`src/rtl/sd_write.sv`:
```
// SPI-mode SD single-block write engine (CMD24): command, R1, token, 512 data bytes, CRC,
// data response and busy poll. Define SD_WR_CRC16_EN to send a real CRC16-CCITT over the data.
module sd_write #(
    parameter int CLK_DIV   = 2,
    parameter int ADDR_BYTE = 0,
    parameter int R1_MAX    = 8,
    parameter int BUSY_MAX  = 65535
) (
    input  logic        clk,
    input  logic        rst_n,
    input  logic        init_o,
    input  logic        wr_req,
    input  logic [31:0] wr_addr,
    input  logic [7:0]  wr_data,
    output logic        wr_data_req,
    output logic        wr_busy,
    output logic        wr_done,
    output logic        wr_err,
    output logic [2:0]  wr_status,
    input  logic        SD_MISO,
    output logic        SD_MOSI,
    output logic        SD_CSn,
    output logic        SD_CK
);

    typedef enum logic [3:0] {
        S_IDLE, S_CMD, S_R1, S_GAP, S_TOKEN, S_DATA, S_CRC, S_RESP, S_BUSY, S_ERR, S_TAIL
    } state_t;

    localparam logic [2:0] ST_OK      = 3'd0;
    localparam logic [2:0] ST_R1_TO   = 3'd1;
    localparam logic [2:0] ST_R1_BAD  = 3'd2;
    localparam logic [2:0] ST_CRC     = 3'd3;
    localparam logic [2:0] ST_WRITE   = 3'd4;
    localparam logic [2:0] ST_BUSY_TO = 3'd5;

    state_t      state_q, state_d;
    logic [31:0] arg_q, arg_in;
    logic [15:0] cnt_q, cnt_d;
    logic [9:0]  data_cnt_q, data_cnt_d;
    logic [2:0]  status_q, status_d;
    logic [7:0]  data_buf_q;
    logic        data_cap_q;
    logic        req_q, req_d;
    logic        busy_q, done_q, err_q, csn_q;
    logic        accept, finish;

    logic        active_q, half_q, sck_q;
    logic [7:0]  div_q;
    logic [2:0]  bit_q;
    logic [7:0]  tx_q, rx_q;
    logic        tick, byte_end, load;
    logic [7:0]  load_byte;
    logic [7:0]  crc_hi, crc_lo;

    assign arg_in   = (ADDR_BYTE != 0) ? {wr_addr[22:0], 9'd0} : wr_addr;
    assign tick     = active_q && (div_q == 8'(CLK_DIV - 1));
    assign byte_end = tick && half_q && (bit_q == 3'd7);

    function automatic logic [7:0] cmd_byte(input logic [2:0] idx, input logic [31:0] arg);
        case (idx)
            3'd0:    cmd_byte = 8'h58;
            3'd1:    cmd_byte = arg[31:24];
            3'd2:    cmd_byte = arg[23:16];
            3'd3:    cmd_byte = arg[15:8];
            3'd4:    cmd_byte = arg[7:0];
            default: cmd_byte = 8'hFF;
        endcase
    endfunction

    // The next byte is chosen on the clk its predecessor ends, so bytes run back-to-back.
    always_comb begin
        // NOTE: every combinational output gets a default first, so no path can infer a latch.
        state_d    = state_q;
        cnt_d      = cnt_q;
        data_cnt_d = data_cnt_q;
        status_d   = status_q;
        load       = 1'b0;
        load_byte  = 8'hFF;
        req_d      = 1'b0;
        accept     = 1'b0;
        finish     = 1'b0;
        case (state_q)
            S_IDLE: if (wr_req && init_o) begin
                accept    = 1'b1;
                state_d   = S_CMD;
                load      = 1'b1;
                load_byte = 8'h58;
                cnt_d     = '0;
                status_d  = ST_OK;
            end
            S_CMD: if (byte_end) begin
                load = 1'b1;
                if (cnt_q == 16'd5) begin
                    state_d = S_R1;
                    cnt_d   = '0;
                end else begin
                    load_byte = cmd_byte(cnt_q[2:0] + 3'd1, arg_q);
                    cnt_d     = cnt_q + 16'd1;
                end
            end
            S_R1: if (byte_end) begin
                if (!rx_q[7]) begin
                    if (rx_q == 8'h00) begin
                        state_d = S_GAP;
                        load    = 1'b1;
                    end else begin
                        state_d  = S_ERR;
                        status_d = ST_R1_BAD;
                    end
                end else if (cnt_q == 16'(R1_MAX - 1)) begin
                    state_d  = S_ERR;
                    status_d = ST_R1_TO;
                end else begin
                    load  = 1'b1;
                    cnt_d = cnt_q + 16'd1;
                end
            end
            S_GAP: if (byte_end) begin
                state_d   = S_TOKEN;
                load      = 1'b1;
                load_byte = 8'hFE;
                req_d     = 1'b1;
            end
            S_TOKEN: if (byte_end) begin
                state_d    = S_DATA;
                load       = 1'b1;
                load_byte  = data_buf_q;
                data_cnt_d = '0;
                req_d      = 1'b1;
            end
            S_DATA: if (byte_end) begin
                load = 1'b1;
                if (data_cnt_q == 10'd511) begin
                    state_d   = S_CRC;
                    load_byte = crc_hi;
                    cnt_d     = '0;
                end else begin
                    load_byte  = data_buf_q;
                    data_cnt_d = data_cnt_q + 10'd1;
                    req_d      = (data_cnt_q < 10'd510);
                end
            end
            S_CRC: if (byte_end) begin
                load = 1'b1;
                if (cnt_q == 16'd0) begin
                    load_byte = crc_lo;
                    cnt_d     = 16'd1;
                end else begin
                    state_d = S_RESP;
                end
            end
            S_RESP: if (byte_end) begin
                case (rx_q[4:0])
                    5'h05: begin
                        state_d = S_BUSY;
                        load    = 1'b1;
                        cnt_d   = '0;
                    end
                    5'h0B: begin
                        state_d  = S_ERR;
                        status_d = ST_CRC;
                    end
                    default: begin
                        state_d  = S_ERR;
                        status_d = ST_WRITE;
                    end
                endcase
            end
            S_BUSY: if (byte_end) begin
                if (rx_q == 8'hFF) begin
                    state_d = S_TAIL;
                    load    = 1'b1;
                end else if (cnt_q == 16'(BUSY_MAX - 1)) begin
                    state_d  = S_ERR;
                    status_d = ST_BUSY_TO;
                end else begin
                    load  = 1'b1;
                    cnt_d = cnt_q + 16'd1;
                end
            end
            S_ERR: begin
                state_d = S_TAIL;
                load    = 1'b1;
            end
            S_TAIL: if (byte_end) begin
                state_d = S_IDLE;
                finish  = 1'b1;
            end
            default: state_d = S_IDLE;
        endcase
    end

    // NOTE: sequential state uses non-blocking assignments only, so every register sees pre-edge values.
    always_ff @(posedge clk or negedge rst_n) begin
        if (!rst_n) begin
            state_q    <= S_IDLE;
            arg_q      <= '0;
            cnt_q      <= '0;
            data_cnt_q <= '0;
            status_q   <= ST_OK;
            req_q      <= 1'b0;
            data_cap_q <= 1'b0;
            busy_q     <= 1'b0;
            done_q     <= 1'b0;
            err_q      <= 1'b0;
            csn_q      <= 1'b1;
        end else begin
            state_q    <= state_d;
            cnt_q      <= cnt_d;
            data_cnt_q <= data_cnt_d;
            status_q   <= status_d;
            if (accept) arg_q <= arg_in;
            req_q      <= req_d;
            data_cap_q <= req_q;
            busy_q     <= accept | (busy_q & ~finish);
            done_q     <= finish && (status_q == ST_OK);
            err_q      <= finish && (status_q != ST_OK);
            csn_q      <= (state_d == S_IDLE) || (state_d == S_ERR) || (state_d == S_TAIL);
        end
    end

    // NOTE: the data byte buffer is pure datapath, rewritten before every use, so it carries no reset.
    always_ff @(posedge clk) begin
        if (data_cap_q) data_buf_q <= wr_data;
    end

    // Mode-0 byte engine: MOSI is tx_q[7]; it shifts on the falling edge, MISO samples on the rising edge.
    always_ff @(posedge clk or negedge rst_n) begin
        if (!rst_n) begin
            active_q <= 1'b0;
            half_q   <= 1'b0;
            sck_q    <= 1'b0;
            div_q    <= '0;
            bit_q    <= '0;
            tx_q     <= 8'hFF;
            rx_q     <= 8'hFF;
        end else if (load) begin
            active_q <= 1'b1;
            half_q   <= 1'b0;
            sck_q    <= 1'b0;
            div_q    <= '0;
            bit_q    <= '0;
            tx_q     <= load_byte;
        end else if (tick) begin
            div_q <= '0;
            if (!half_q) begin
                sck_q  <= 1'b1;
                half_q <= 1'b1;
                rx_q   <= {rx_q[6:0], SD_MISO};
            end else begin
                sck_q  <= 1'b0;
                half_q <= 1'b0;
                if (bit_q == 3'd7) begin
                    active_q <= 1'b0;
                    tx_q     <= 8'hFF;
                end else begin
                    bit_q <= bit_q + 3'd1;
                    tx_q  <= {tx_q[6:0], 1'b1};
                end
            end
        end else if (active_q) begin
            div_q <= div_q + 8'd1;
        end
    end

`ifdef SD_WR_CRC16_EN
    logic [15:0] crc_q;

    function automatic logic [15:0] crc16_step(input logic [15:0] crc, input logic [7:0] d);
        logic [15:0] c;
        c = crc;
        for (int i = 7; i >= 0; i--) begin
            c = {c[14:0], 1'b0} ^ ((c[15] ^ d[i]) ? 16'h1021 : 16'h0000);
        end
        return c;
    endfunction

    always_ff @(posedge clk or negedge rst_n) begin
        if (!rst_n) begin
            crc_q <= '0;
        end else if (load && state_d == S_TOKEN) begin
            crc_q <= '0;
        end else if (load && state_d == S_DATA) begin
            crc_q <= crc16_step(crc_q, load_byte);
        end
    end

    assign crc_hi = crc_q[15:8];
    assign crc_lo = crc_q[7:0];
`else
    assign crc_hi = 8'hFF;
    assign crc_lo = 8'hFF;
`endif

    assign wr_data_req = req_q;
    assign wr_busy     = busy_q;
    assign wr_done     = done_q;
    assign wr_err      = err_q;
    assign wr_status   = status_q;
    assign SD_MOSI     = tx_q[7];
    assign SD_CSn      = csn_q;
    assign SD_CK       = sck_q;

endmodule

```
`config.mk`:
```
export PLATFORM = ihp-sg13g2
export DESIGN_NAME = sd_write
export DESIGN_NICKNAME = d
export VERILOG_FILES = /design/src/rtl/sd_write.sv
export SDC_FILE = /design/constraint.sdc
export NUM_CORES = 1
export LEC_CHECK = 0
export BUFFER_PORTS_ARGS = -buffer_cell sg13g2_buf_4
export CORE_ASPECT_RATIO = 1.25
export CORE_UTILIZATION = 54
export DETAILED_ROUTE_END_ITERATION = 16
export MAX_ROUTING_LAYER = Metal4
export PLACE_DENSITY = 0.85
export SYNTH_ARGS = -nofsm -noshare
export SYNTH_HDL_FRONTEND = slang
export SYNTH_SLANG_ARGS = --single-unit
export TNS_END_PERCENT = 10
```
`constraint.sdc`:
```
create_clock -name clk -period 1.8 [get_ports clk]
set_input_delay 0.18 -clock clk [delete_from_list [all_inputs] [get_ports clk]]
set_output_delay 0.18 -clock clk [all_outputs]
set_load 0.01 [all_outputs]
```
==> results of run 1 <==
## final timing paths
check	to	depth (start not counted)	slack, ns	from
hold reg to reg	data_cap_q	0	0.23	wr_data_req
setup / recovery	tx_q[6]	10	0.09	div_q[4]
hold / removal	data_buf_q[4]	2	0.07	wr_data[4]
setup reg to reg	tx_q[6]	10	0.09	div_q[4]
min in group asynchronous	arg_q[11]	1	0.08	rst_n
max in group asynchronous	bit_q[0]	3	1.14	rst_n
## final cells by class
type	count	area share [%]
repair buffers	137	11.6
inverters	23	1.00
clock inverters	4	0.174
clock buffers	17	6.00
multi-input cells	430	38.4
tie cells	8	0.465
flip-flops and latches	108	42.4
## Yosys cell counts (11+ instances only)
master | number | area share [%]
sg13g2_nor4_1 | 15 | 1.5
sg13g2_or2_1 | 16 | 1.4
sg13g2_a221oi_1 | 11 | 1.5
sg13g2_nand2b_1 | 16 | 1.4
sg13g2_nor3_1 | 17 | 1.5
sg13g2_buf_1 | 31 | 2.1
sg13g2_nor2_1 | 48 | 3.3
sg13g2_nand3_1 | 14 | 1.2
sg13g2_nand2_1 | 36 | 2.5
sg13g2_o21ai_1 | 74 | 6.4
sg13g2_a21oi_1 | 25 | 2.1
sg13g2_dfrbpq_1 | 108 | 50
sg13g2_nand4_1 | 11 | 1.1
sg13g2_nor2b_1 | 20 | 1.7
sg13g2_mux2_1 | 53 | 9.1
sg13g2_inv_1 | 23 | 1.2
sg13g2_and2_1 | 17 | 1.5
## flip-flops by register name, summed over array words and instances, names as in the netlist
signal / count
wr_busy: 1
div_q: 8
rx_q: 8
state_q: 4
cnt_q: 16
wr_err: 1
SD_CK: 1
bit_q: 3
data_cap_q: 1
wr_done: 1
wr_status: 3
data_cnt_q: 10
wr_data_req: 1
tx_q: 8
SD_CSn: 1
arg_q: 32
data_buf_q: 8
active_q: 1
## cells by family after synthesis
kind of cell	Yosys count	share of synthesized area (%)
buffers and inverters	65	4.50
multiplexers	61	12.0
XOR/XNOR	13	1.79
AND/OR/NAND/NOR	234	20.1
other	1	0.0688
flip-flops	108	50.1
AO/OA/AOI/OAI	122	11.4
## metal layers
layer	track usage [%]	vias up
Metal5	-	-
Metal1	-	2467
Metal4	0.538	0
Metal3	11.3	231
Metal2	26.5	2330
## through the flow
step / std cells / hold slack [ns] / area (sq um) / TNS, ns
floorplan: 611 / 0.217 / 10600 / 0
global placement: 701 / 0.212 / 11600 / 0
detailed placement: 701 / 0.213 / 11600 / -0.0209
CTS: 723 / 0.0413 / 12400 / 0
global route: 727 / 0.0389 / 12500 / -0.0196
finish: 727 / 0.0679 / 12500 / 0
## worst max-delay path, stage by stage, from the launching register on
cell             delay (ns)
sg13g2_dfrbpq_1        0.21
sg13g2_or4_1           0.21
sg13g2_or2_1           0.14
sg13g2_or3_1           0.20
sg13g2_buf_8           0.10
sg13g2_buf_2           0.10
sg13g2_buf_4           0.10
sg13g2_or3_1           0.18
sg13g2_a221oi_1        0.12
sg13g2_a21oi_1         0.09
sg13g2_o21ai_1         0.13
## power by group
part	switching, mW	internal, mW	total (mW)
registers	0.365	4.26	4.62
clock network	0.676	1.34	2.01
logic	1.29	1.25	2.54
## timing repair
item | CTS | global route
pin swaps | 3 | 8
gates resized for setup | 3 | 8
setup buffers | 1 | 4
endpoints found under the setup margin | 10 | 28
==> impl_metrics.json, run 1 <==
{
  "outcome": "finished with violations",
  "failing_checks": "max-fanout violations",
  "synth.yosys.seq_area_share_pct": 50.1,
  "detail_route.wirelength_mm": 20.2,
  "cts_root_buf": "sg13g2_buf_8",
  "drt-metal2-wl_mm": 11.5,
  "syn_to_final_growth_pct": 18.3,
  "cts_max_level": 4,
  "clockBufferDepth": 2,
  "route.metal4.wl_mm": 1.29,
  "boundaryPins": 55,
  "tightestPinTransition_ns": 0.384,
  "cts.clk_slew.worst_paths_ns": 0.03,
  "metal3_length_mm": 7.38,
  "die_width_um": 160,
  "nWellTaps": 0,
  "synth_area_sq_um": 10600,
  "slew_headroom_pct": 84.7,
  "fp.coreArea_sq_um": 18800,
  "grt_pass1_wl_mm": 32.3,
  "share_of_layout_cells_above_drive_strength_1_pct": 12.0,
  "detail_route.iter0.violations": 434,
  "sequential_cell_area_sq_um": 5290,
  "grt.total_usage_pct": 12.7,
  "cts_num_sinks": 108,
  "slew_violations": 0,
  "fill_cells": 834,
  "antenna_found_initial": 0,
  "drt-wirelength-per-cell_um": 27.8,
  "drc": 0,
  "layout.core_utilization_pct": 66.4,
  "layout_min_cycle_time_ns": 1.71,
  "number_of_global_route_vias_before_repair": 4875,
  "routed-via-count": 5028,
  "post_synth.cell_area_avg_sq_um": 17.5,
  "tritoncts": "done",
  "final_gp_congestion": 0.611,
  "mostFrequentLayoutCell": "sg13g2_dfrbpq_1",
  "multi_input_comb_area_sq_um": 4800,
  "critPathLaunchType": "flip-flop",
  "final_cell_mix": "108 x sg13g2_dfrbpq_1, 74 x sg13g2_o21ai_1, 71 x sg13g2_buf_1",
  "clk-insertion-delay-late_ns": 0.30,
  "final.period_utilization_pct": 94.9,
  "power.static_leakage_nw": 492,
  "dr.max_layer_used": "Metal4",
  "setup_viol": 0,
  "ctsHoldBuffers": 0,
  "firstDrtPassIters": 4,
  "timing.final.hold_violations": 0,
  "max_fanout_violation_count": 1,
  "synth_top_flop_cell": "sg13g2_dfrbpq_1",
  "required_ns": 1.96,
  "worstSetupPathType": "flip-flop to flip-flop",
  "power-per-cell-area_nw_per_um2": 735,
  "avgViaCountPerCell": 6.92,
  "finalClockSkew_ns": 0.0111,
  "flip_flop_and_latch_count_after_synthesis": 108,
  "ys_warn_count": 1,
  "grt_overflow": 0,
  "nNetsFinal": 770,
  "antennaDiodeCount": 0,
  "port-buffer-count": 54,
  "grt_setup_unrepaired": "true",
  "hp-class": "input port to flip-flop",
  "tritoncts.num_buffers": 17,
  "max_cap_viol_count": 0,
  "die_h_um": 191,
  "timing.critical_path.arrival_ns": 1.87,
  "pre_cts_ws_ns": -0.0209,
  "endpoint_kind": "flip-flop",
  "max_freq_mhz": 585,
  "post_synth_inst_count": 604,
  "drtAntennaViolNets": 0,
  "ir_drop_uv": 9170,
  "pin_count_of_the_biggest_net_entering_global_routing": 17,
  "dp.final_hpwl_mm": 15.4,
  "postLayoutSetupSlackWorst_ns": 0.0911,
  "finalPower_mw": 9.18,
  "die_footprint_sq_um": 30600,
  "highest_fanout_seen_on_the_critical_path": 8,
  "std_cell_rows": 40,
  "initial_core_util_pct": 56.2,
  "number_of_distinct_standard_cells_referenced_by_the_synthesized_netlist": 33
}
(Power assumes the default switching activity.)
==> inputs of run 2 (changes only) <==
CORE_UTILIZATION = 64   (was 54)
PLACE_DENSITY = 0.95   (was 0.85)
TNS_END_PERCENT = 100   (was 10)
clock period = 2 ns   (was 1.8 ns; I/O delays follow)
==> impl_metrics.json, run 2 (synthesis gave the netlist of run 1 again) <==
{
  "outcome": "finished with violations",
  "failing_checks": "max-fanout violations",
  "timing.rr.start": "div_q[4]",
  "sequential_cell_area_sq_um": 5290,
  "die_footprint_sq_um": 26800,
  "mostFrequentLayoutCell": "sg13g2_dfrbpq_1",
  "max_cap_viol_count": 0,
  "port-buffer-count": 54,
  "drt-wirelength-per-cell_um": 29.9,
  "avgViaCountPerCell": 7.16,
  "antenna_found_initial": 0,
  "power-per-cell-area_nw_per_um2": 670,
  "die_width_um": 150,
  "timing.critical_path.arrival_ns": 2.06,
  "fp.coreArea_sq_um": 16000,
  "grt_setup_unrepaired": "false",
  "drtAntennaViolNets": 0,
  "timing.final.hold_violations": 0,
  "pre_cts_ws_ns": 0.0957,
  "finalClockSkew_ns": 0.00837,
  "cp-startpoint": "div_q[4]",
  "cts_max_level": 4,
  "highest_fanout_seen_on_the_critical_path": 8,
  "ir_drop_uv": 7240,
  "critical-path-top-delay-family": "simple AND/OR/NAND/NOR gates",
  "nNetsFinal": 750,
  "slew_violations": 0,
  "tightestPinTransition_ns": 0.434,
  "fill_cells": 584,
  "antennaDiodeCount": 0,
  "die_h_um": 179,
  "route.metal4.wl_mm": 2.11,
  "pin_count_of_the_biggest_net_entering_global_routing": 17,
  "initial_core_util_pct": 66.1,
  "critPathLaunchType": "flip-flop",
  "grt.total_usage_pct": 15.2,
  "path_buf_inv": 2,
  "power.static_leakage_nw": 335,
  "largest_reg_flops": 32,
  "required_ns": 2.17,
  "std_cell_rows": 37,
  "rr_worst_depth": 9,
  "max_freq_mhz": 531,
  "clockBufferDepth": 2,
  "worstSetupPathType": "flip-flop to flip-flop",
  "slowest_stage": "sg13g2_or4_1",
  "top_register": "arg_q",
  "nWellTaps": 0,
  "drt-metal2-wl_mm": 11.7,
  "share_of_layout_cells_above_drive_strength_1_pct": 11.2,
  "max_fanout_violation_count": 1,
  "worstPathCellList": "or4_1, or2_1, or3_1, a221oi_1, nand3_1, buf_2, buf_2, o21ai_1, o21ai_1",
  "final_cell_mix": "108 x sg13g2_dfrbpq_1, 74 x sg13g2_o21ai_1, 57 x sg13g2_buf_1",
  "multi_input_comb_area_sq_um": 4780,
  "worstSetupEndpoint": "cnt_q[7]",
  "syn_to_final_growth_pct": 16.4,
  "boundaryPins": 55,
  "routed-via-count": 5063,
  "timing.critical_path.slowest_cell_delay_ns": 0.26,
  "setup_viol": 0,
  "final.period_utilization_pct": 94.2,
  "grt_overflow": 0,
  "clk-insertion-delay-late_ns": 0.30,
  "setup-tns-final_ns": 0,
  "detail_route.wirelength_mm": 21.2,
  "reg_to_reg_slack_setup_ns": 0.12,
  "layout_min_cycle_time_ns": 1.88,
  "number_of_global_route_vias_before_repair": 4917,
  "drc": 0,
  "regToRegEndpoint": "cnt_q[7]",
  "largest_registers": "arg_q: 32 flops, cnt_q: 16 flops, data_cnt_q: 10 flops",
  "cts.clk_slew.worst_paths_ns": 0.03,
  "final_gp_congestion": 0.614,
  "tritoncts": "done",
  "cts_num_sinks": 108,
  "tritoncts.num_buffers": 17,
  "firstDrtPassIters": 5,
  "grt_pass1_wl_mm": 33.2,
  "detail_route.iter0.violations": 563,
  "endpoint_kind": "flip-flop",
  "hp-class": "input port to flip-flop",
  "metal3_length_mm": 7.37,
  "dp.final_hpwl_mm": 16.1,
  "path_depth": 9,
  "postLayoutSetupSlackWorst_ns": 0.117,
  "slew_headroom_pct": 82.7,
  "cts_root_buf": "sg13g2_buf_8"
}
==> run 2: cell types whose count changed in the layout (fill, tap and decap cells not counted), sizes merged <==
cell  before  now
buf      154  134
==> run 2: through the flow <==
step | power, mW | cells | area, sq um | hold WS (ns) | utilization (%)
final | 8.23 | 707 | 12300 | 0.0919 | 76.9
after detailed placement | 6.34 | 684 | 11500 | 0.224 | 71.9
after floorplan | 5.74 | 611 | 10600 | 0.217 | -
after CTS | 8.18 | 705 | 12300 | 0.0720 | 76.7
after global placement | 6.17 | 684 | 11500 | 0.213 | 71.9
after global routing | 8.56 | 707 | 12300 | 0.0629 | 76.9
==> run 2: how the worst min path moves through the flow <==
stage                      startpoint            end  cells after the start
after floorplan           wr_data_req     data_cap_q                      0
after global placement    wr_data_req     data_cap_q                      0
after detailed placement  wr_data_req     data_cap_q                      0
after CTS                  wr_data[0]  data_buf_q[0]                      2
after global routing       wr_data[5]  data_buf_q[5]                      2
final                      wr_addr[8]       arg_q[8]                      2
==> run 2: final cells by class <==
cell class	count	share of cell area, %
clock buffer	17	6.10
sequential	108	43.1
timing repair buffer	117	10.2
tie	8	0.473
clock inverter	4	0.177
inverter	23	1.02
multi-input combinational	430	38.9
==> run 2: power breakdown <==
part           internal (mW)  switching (mW)
Sequential              3.83           0.338
Combinational           1.07            1.17
Clock                   1.20           0.605
==> run 2: metal layers <==
metal / global-route usage (%) / share of wire, %
Metal2: 31.6 / 55
Metal3: 13.3 / 35
Metal4: 1.12 / 10
Metal5: - / 0
==> run 2: timing repair <==
| item | 4_1_cts | 5_1_grt |
|---|---|---|
| setup buffers | 0 | 2 |
| setup endpoints to repair | 0 | 19 |
| gates resized for setup | 0 | 3 |
| hold buffers | 0 | 0 |
==> inputs of run 3 (changes only) <==
CELL_PAD_IN_SITES_DETAIL_PLACEMENT = 2   (was default)
CELL_PAD_IN_SITES_GLOBAL_PLACEMENT = 2   (was default)
CORE_UTILIZATION = 45   (was 64)
CTS_BUF_LIST = sg13g2_buf_2   (was default)
==> impl_metrics.json, run 3 (synthesis gave the netlist of run 1 again) <==
{
  "number_of_global_route_vias_before_repair": 5504,
  "worstPathCellList": "nor4_1, and4_2, buf_1, nand3_1, a221oi_1, nor2_1, a21o_1, mux2_1",
  "final_cell_mix": "106 x sg13g2_dfrbpq_1, 74 x sg13g2_o21ai_1, 63 x sg13g2_buf_1",
  "final_gp_congestion": 0.648,
  "tritoncts.num_buffers": 17,
  "setup_viol": 5,
  "hp-class": "input port to flip-flop",
  "timing.rr.start": "cnt_q[14]",
  "detail_route.wirelength_mm": 33.7,
  "die_width_um": 172,
  "holdWs_ns": 0.215,
  "grt_pass1_wl_mm": 42.3,
  "detail_route.iter0.violations": 633,
  "largest_reg_flops": 32,
  "firstDrtPassIters": 5,
  "std_cell_rows": 44,
  "drc": 0,
  "fp.coreArea_sq_um": 22700,
  "die_h_um": 206,
  "failing_checks": "max-fanout violations, negative setup slack",
  "cts_root_buf": "sg13g2_buf_2",
  "mostFrequentLayoutCell": "sg13g2_dfrbpq_1",
  "die_footprint_sq_um": 35500,
  "cts_num_sinks": 108,
  "antenna_found_initial": 1,
  "top_register": "arg_q",
  "pin_count_of_the_biggest_net_entering_global_routing": 17,
  "tightestPinTransition_ns": 0.412,
  "clk-insertion-delay-late_ns": 0.40,
  "power.static_leakage_nw": 702,
  "finalClockSkew_ns": 0.0276,
  "grt_overflow": 0,
  "boundaryPins": 55,
  "cts_max_level": 4,
  "grt.total_usage_pct": 14.6,
  "grt_setup_unrepaired": "true",
  "dp.final_hpwl_mm": 19.2,
  "finalPower_mw": 7.57,
  "tritoncts": "done",
  "syn_to_final_growth_pct": 18.2,
  "critical-path-top-delay-family": "simple AND/OR/NAND/NOR gates",
  "slew_violations": 0,
  "outcome": "finished with violations",
  "max_fanout_violation_count": 1,
  "share_of_layout_cells_above_drive_strength_1_pct": 11.6,
  "clockBufferDepth": 2,
  "critPathLaunchType": "flip-flop",
  "initial_core_util_pct": 46.6,
  "avgViaCountPerCell": 7.78,
  "cp-startpoint": "cnt_q[14]",
  "timing.critical_path.slowest_cell_delay_ns": 0.42,
  "final.period_utilization_pct": 103,
  "highest_fanout_seen_on_the_critical_path": 6,
  "hold_path_startpoint": "wr_req",
  "max_freq_mhz": 488,
  "timing.critical_path.arrival_ns": 2.34,
  "drt-wirelength-per-cell_um": 44.5,
  "max_cap_viol_count": 0,
  "worstSetupPathType": "flip-flop to flip-flop",
  "required_ns": 2.28,
  "endpoint_kind": "flip-flop",
  "largest_registers": "arg_q: 32 flops, cnt_q: 16 flops, data_cnt_q: 10 flops",
  "ir_drop_uv": 5980,
  "layout_min_cycle_time_ns": 2.05,
  "cts.clk_slew.worst_paths_ns": 0.11,
  "postLayoutSetupSlackWorst_ns": -0.0507,
  "drtAntennaViolNets": 0,
  "routed-via-count": 5895,
  "timing.final.hold_violations": 0,
  "port-buffer-count": 54,
  "power-per-cell-area_nw_per_um2": 607,
  "nWellTaps": 0,
  "slew_headroom_pct": 83.5,
  "path_buf_inv": 1,
  "nNetsFinal": 800,
  "slowest_stage": "sg13g2_a221oi_1"
}
run 3: cell count changes in the layout (fill, tap and decap cells not counted), moves of 2 or more:
| cell | previous run | this run |
|---|---|---|
| sg13g2_dfrbpq_1 | 108 | 106 |
| sg13g2_nor4_2 | 1 | 3 |
| sg13g2_buf_16 | 16 | 0 |
| sg13g2_nor4_1 | 15 | 13 |
| sg13g2_buf_1 | 57 | 63 |
| sg13g2_dlygate4sd3_1 | 0 | 42 |
| sg13g2_buf_2 | 5 | 24 |
| sg13g2_dfrbpq_2 | 0 | 2 |
run 3: metrics by stage:
step / TNS (ns) / std cells / worst slack [ns] / utilization, % / instance area, sq um
3_3_place_gp: 0 / 688 / 0.239 / 50.8 / 11500
2_1_floorplan: 0 / 611 / 0.324 / - / 10600
5_1_grt: -1.76 / 758 / -0.217 / 55.0 / 12500
3_5_place_dp: 0 / 688 / 0.0531 / 50.8 / 11500
4_1_cts: 0 / 719 / 0.0146 / 52.3 / 11900
6_report: -0.144 / 758 / -0.0507 / 55.0 / 12500
run 3: final timing paths:
kind	slack, ns	end	depth (start not counted)
setup / recovery	-0.05	cnt_q[0]	8
hold / removal	0.21	SD_CK	4
setup reg to reg	-0.05	cnt_q[0]	8
hold reg to reg	0.25	data_cap_q	0
max in group asynchronous	0.93	tx_q[3]	4
min in group asynchronous	0.38	cnt_q[14]	2
run 3: area by class of cell:
| class | count | area [sq um] |
|---|---|---|
| fillers | 1348 | 10200 |
| tie cells | 8 | 58.1 |
| multi-input cells | 430 | 4810 |
| repair buffers | 167 | 2000 |
| flip-flops and latches | 108 | 5290 |
| inverters | 23 | 125 |
| diodes | 1 | 5.44 |
| clock inverters | 4 | 21.8 |
| clock buffers | 17 | 154 |
run 3: repair_timing:
| action | 4_1_cts | 5_1_grt |
|---|---|---|
| resized for setup | 0 | 10 |
| endpoints found under the hold margin | 10 | 33 |
| setup buffers | 0 | 6 |
| endpoints found under the setup margin | 0 | 18 |
| hold buffers | 10 | 32 |
run 3: worst register-to-register path: stages, from the launching register on:
cell and delay, ns:
sg13g2_dfrbpq_1 0.28, sg13g2_nor4_1 0.21, sg13g2_and4_2 0.26, sg13g2_buf_1 0.14, sg13g2_nand3_1 0.19, sg13g2_a221oi_1 0.42
sg13g2_nor2_1 0.17, sg13g2_a21o_1 0.14, sg13g2_mux2_1 0.11
run 3: power breakdown:
| group | switching (mW) | total (mW) | internal, mW |
|---|---|---|---|
| sequential | 0.438 | 4.22 | 3.78 |
| clock | 0.532 | 0.707 | 0.174 |
| combinational | 1.50 | 2.64 | 1.14 |
| total | 2.47 | 7.57 | 5.10 |
run 3: routing by layer:
layer	wire length (um)	share of wire, %	global-route usage, %
Metal2	18900	56	30.2
Metal3	10900	32	13.4
Metal4	3900	12	0.727
Metal5	0	0	-
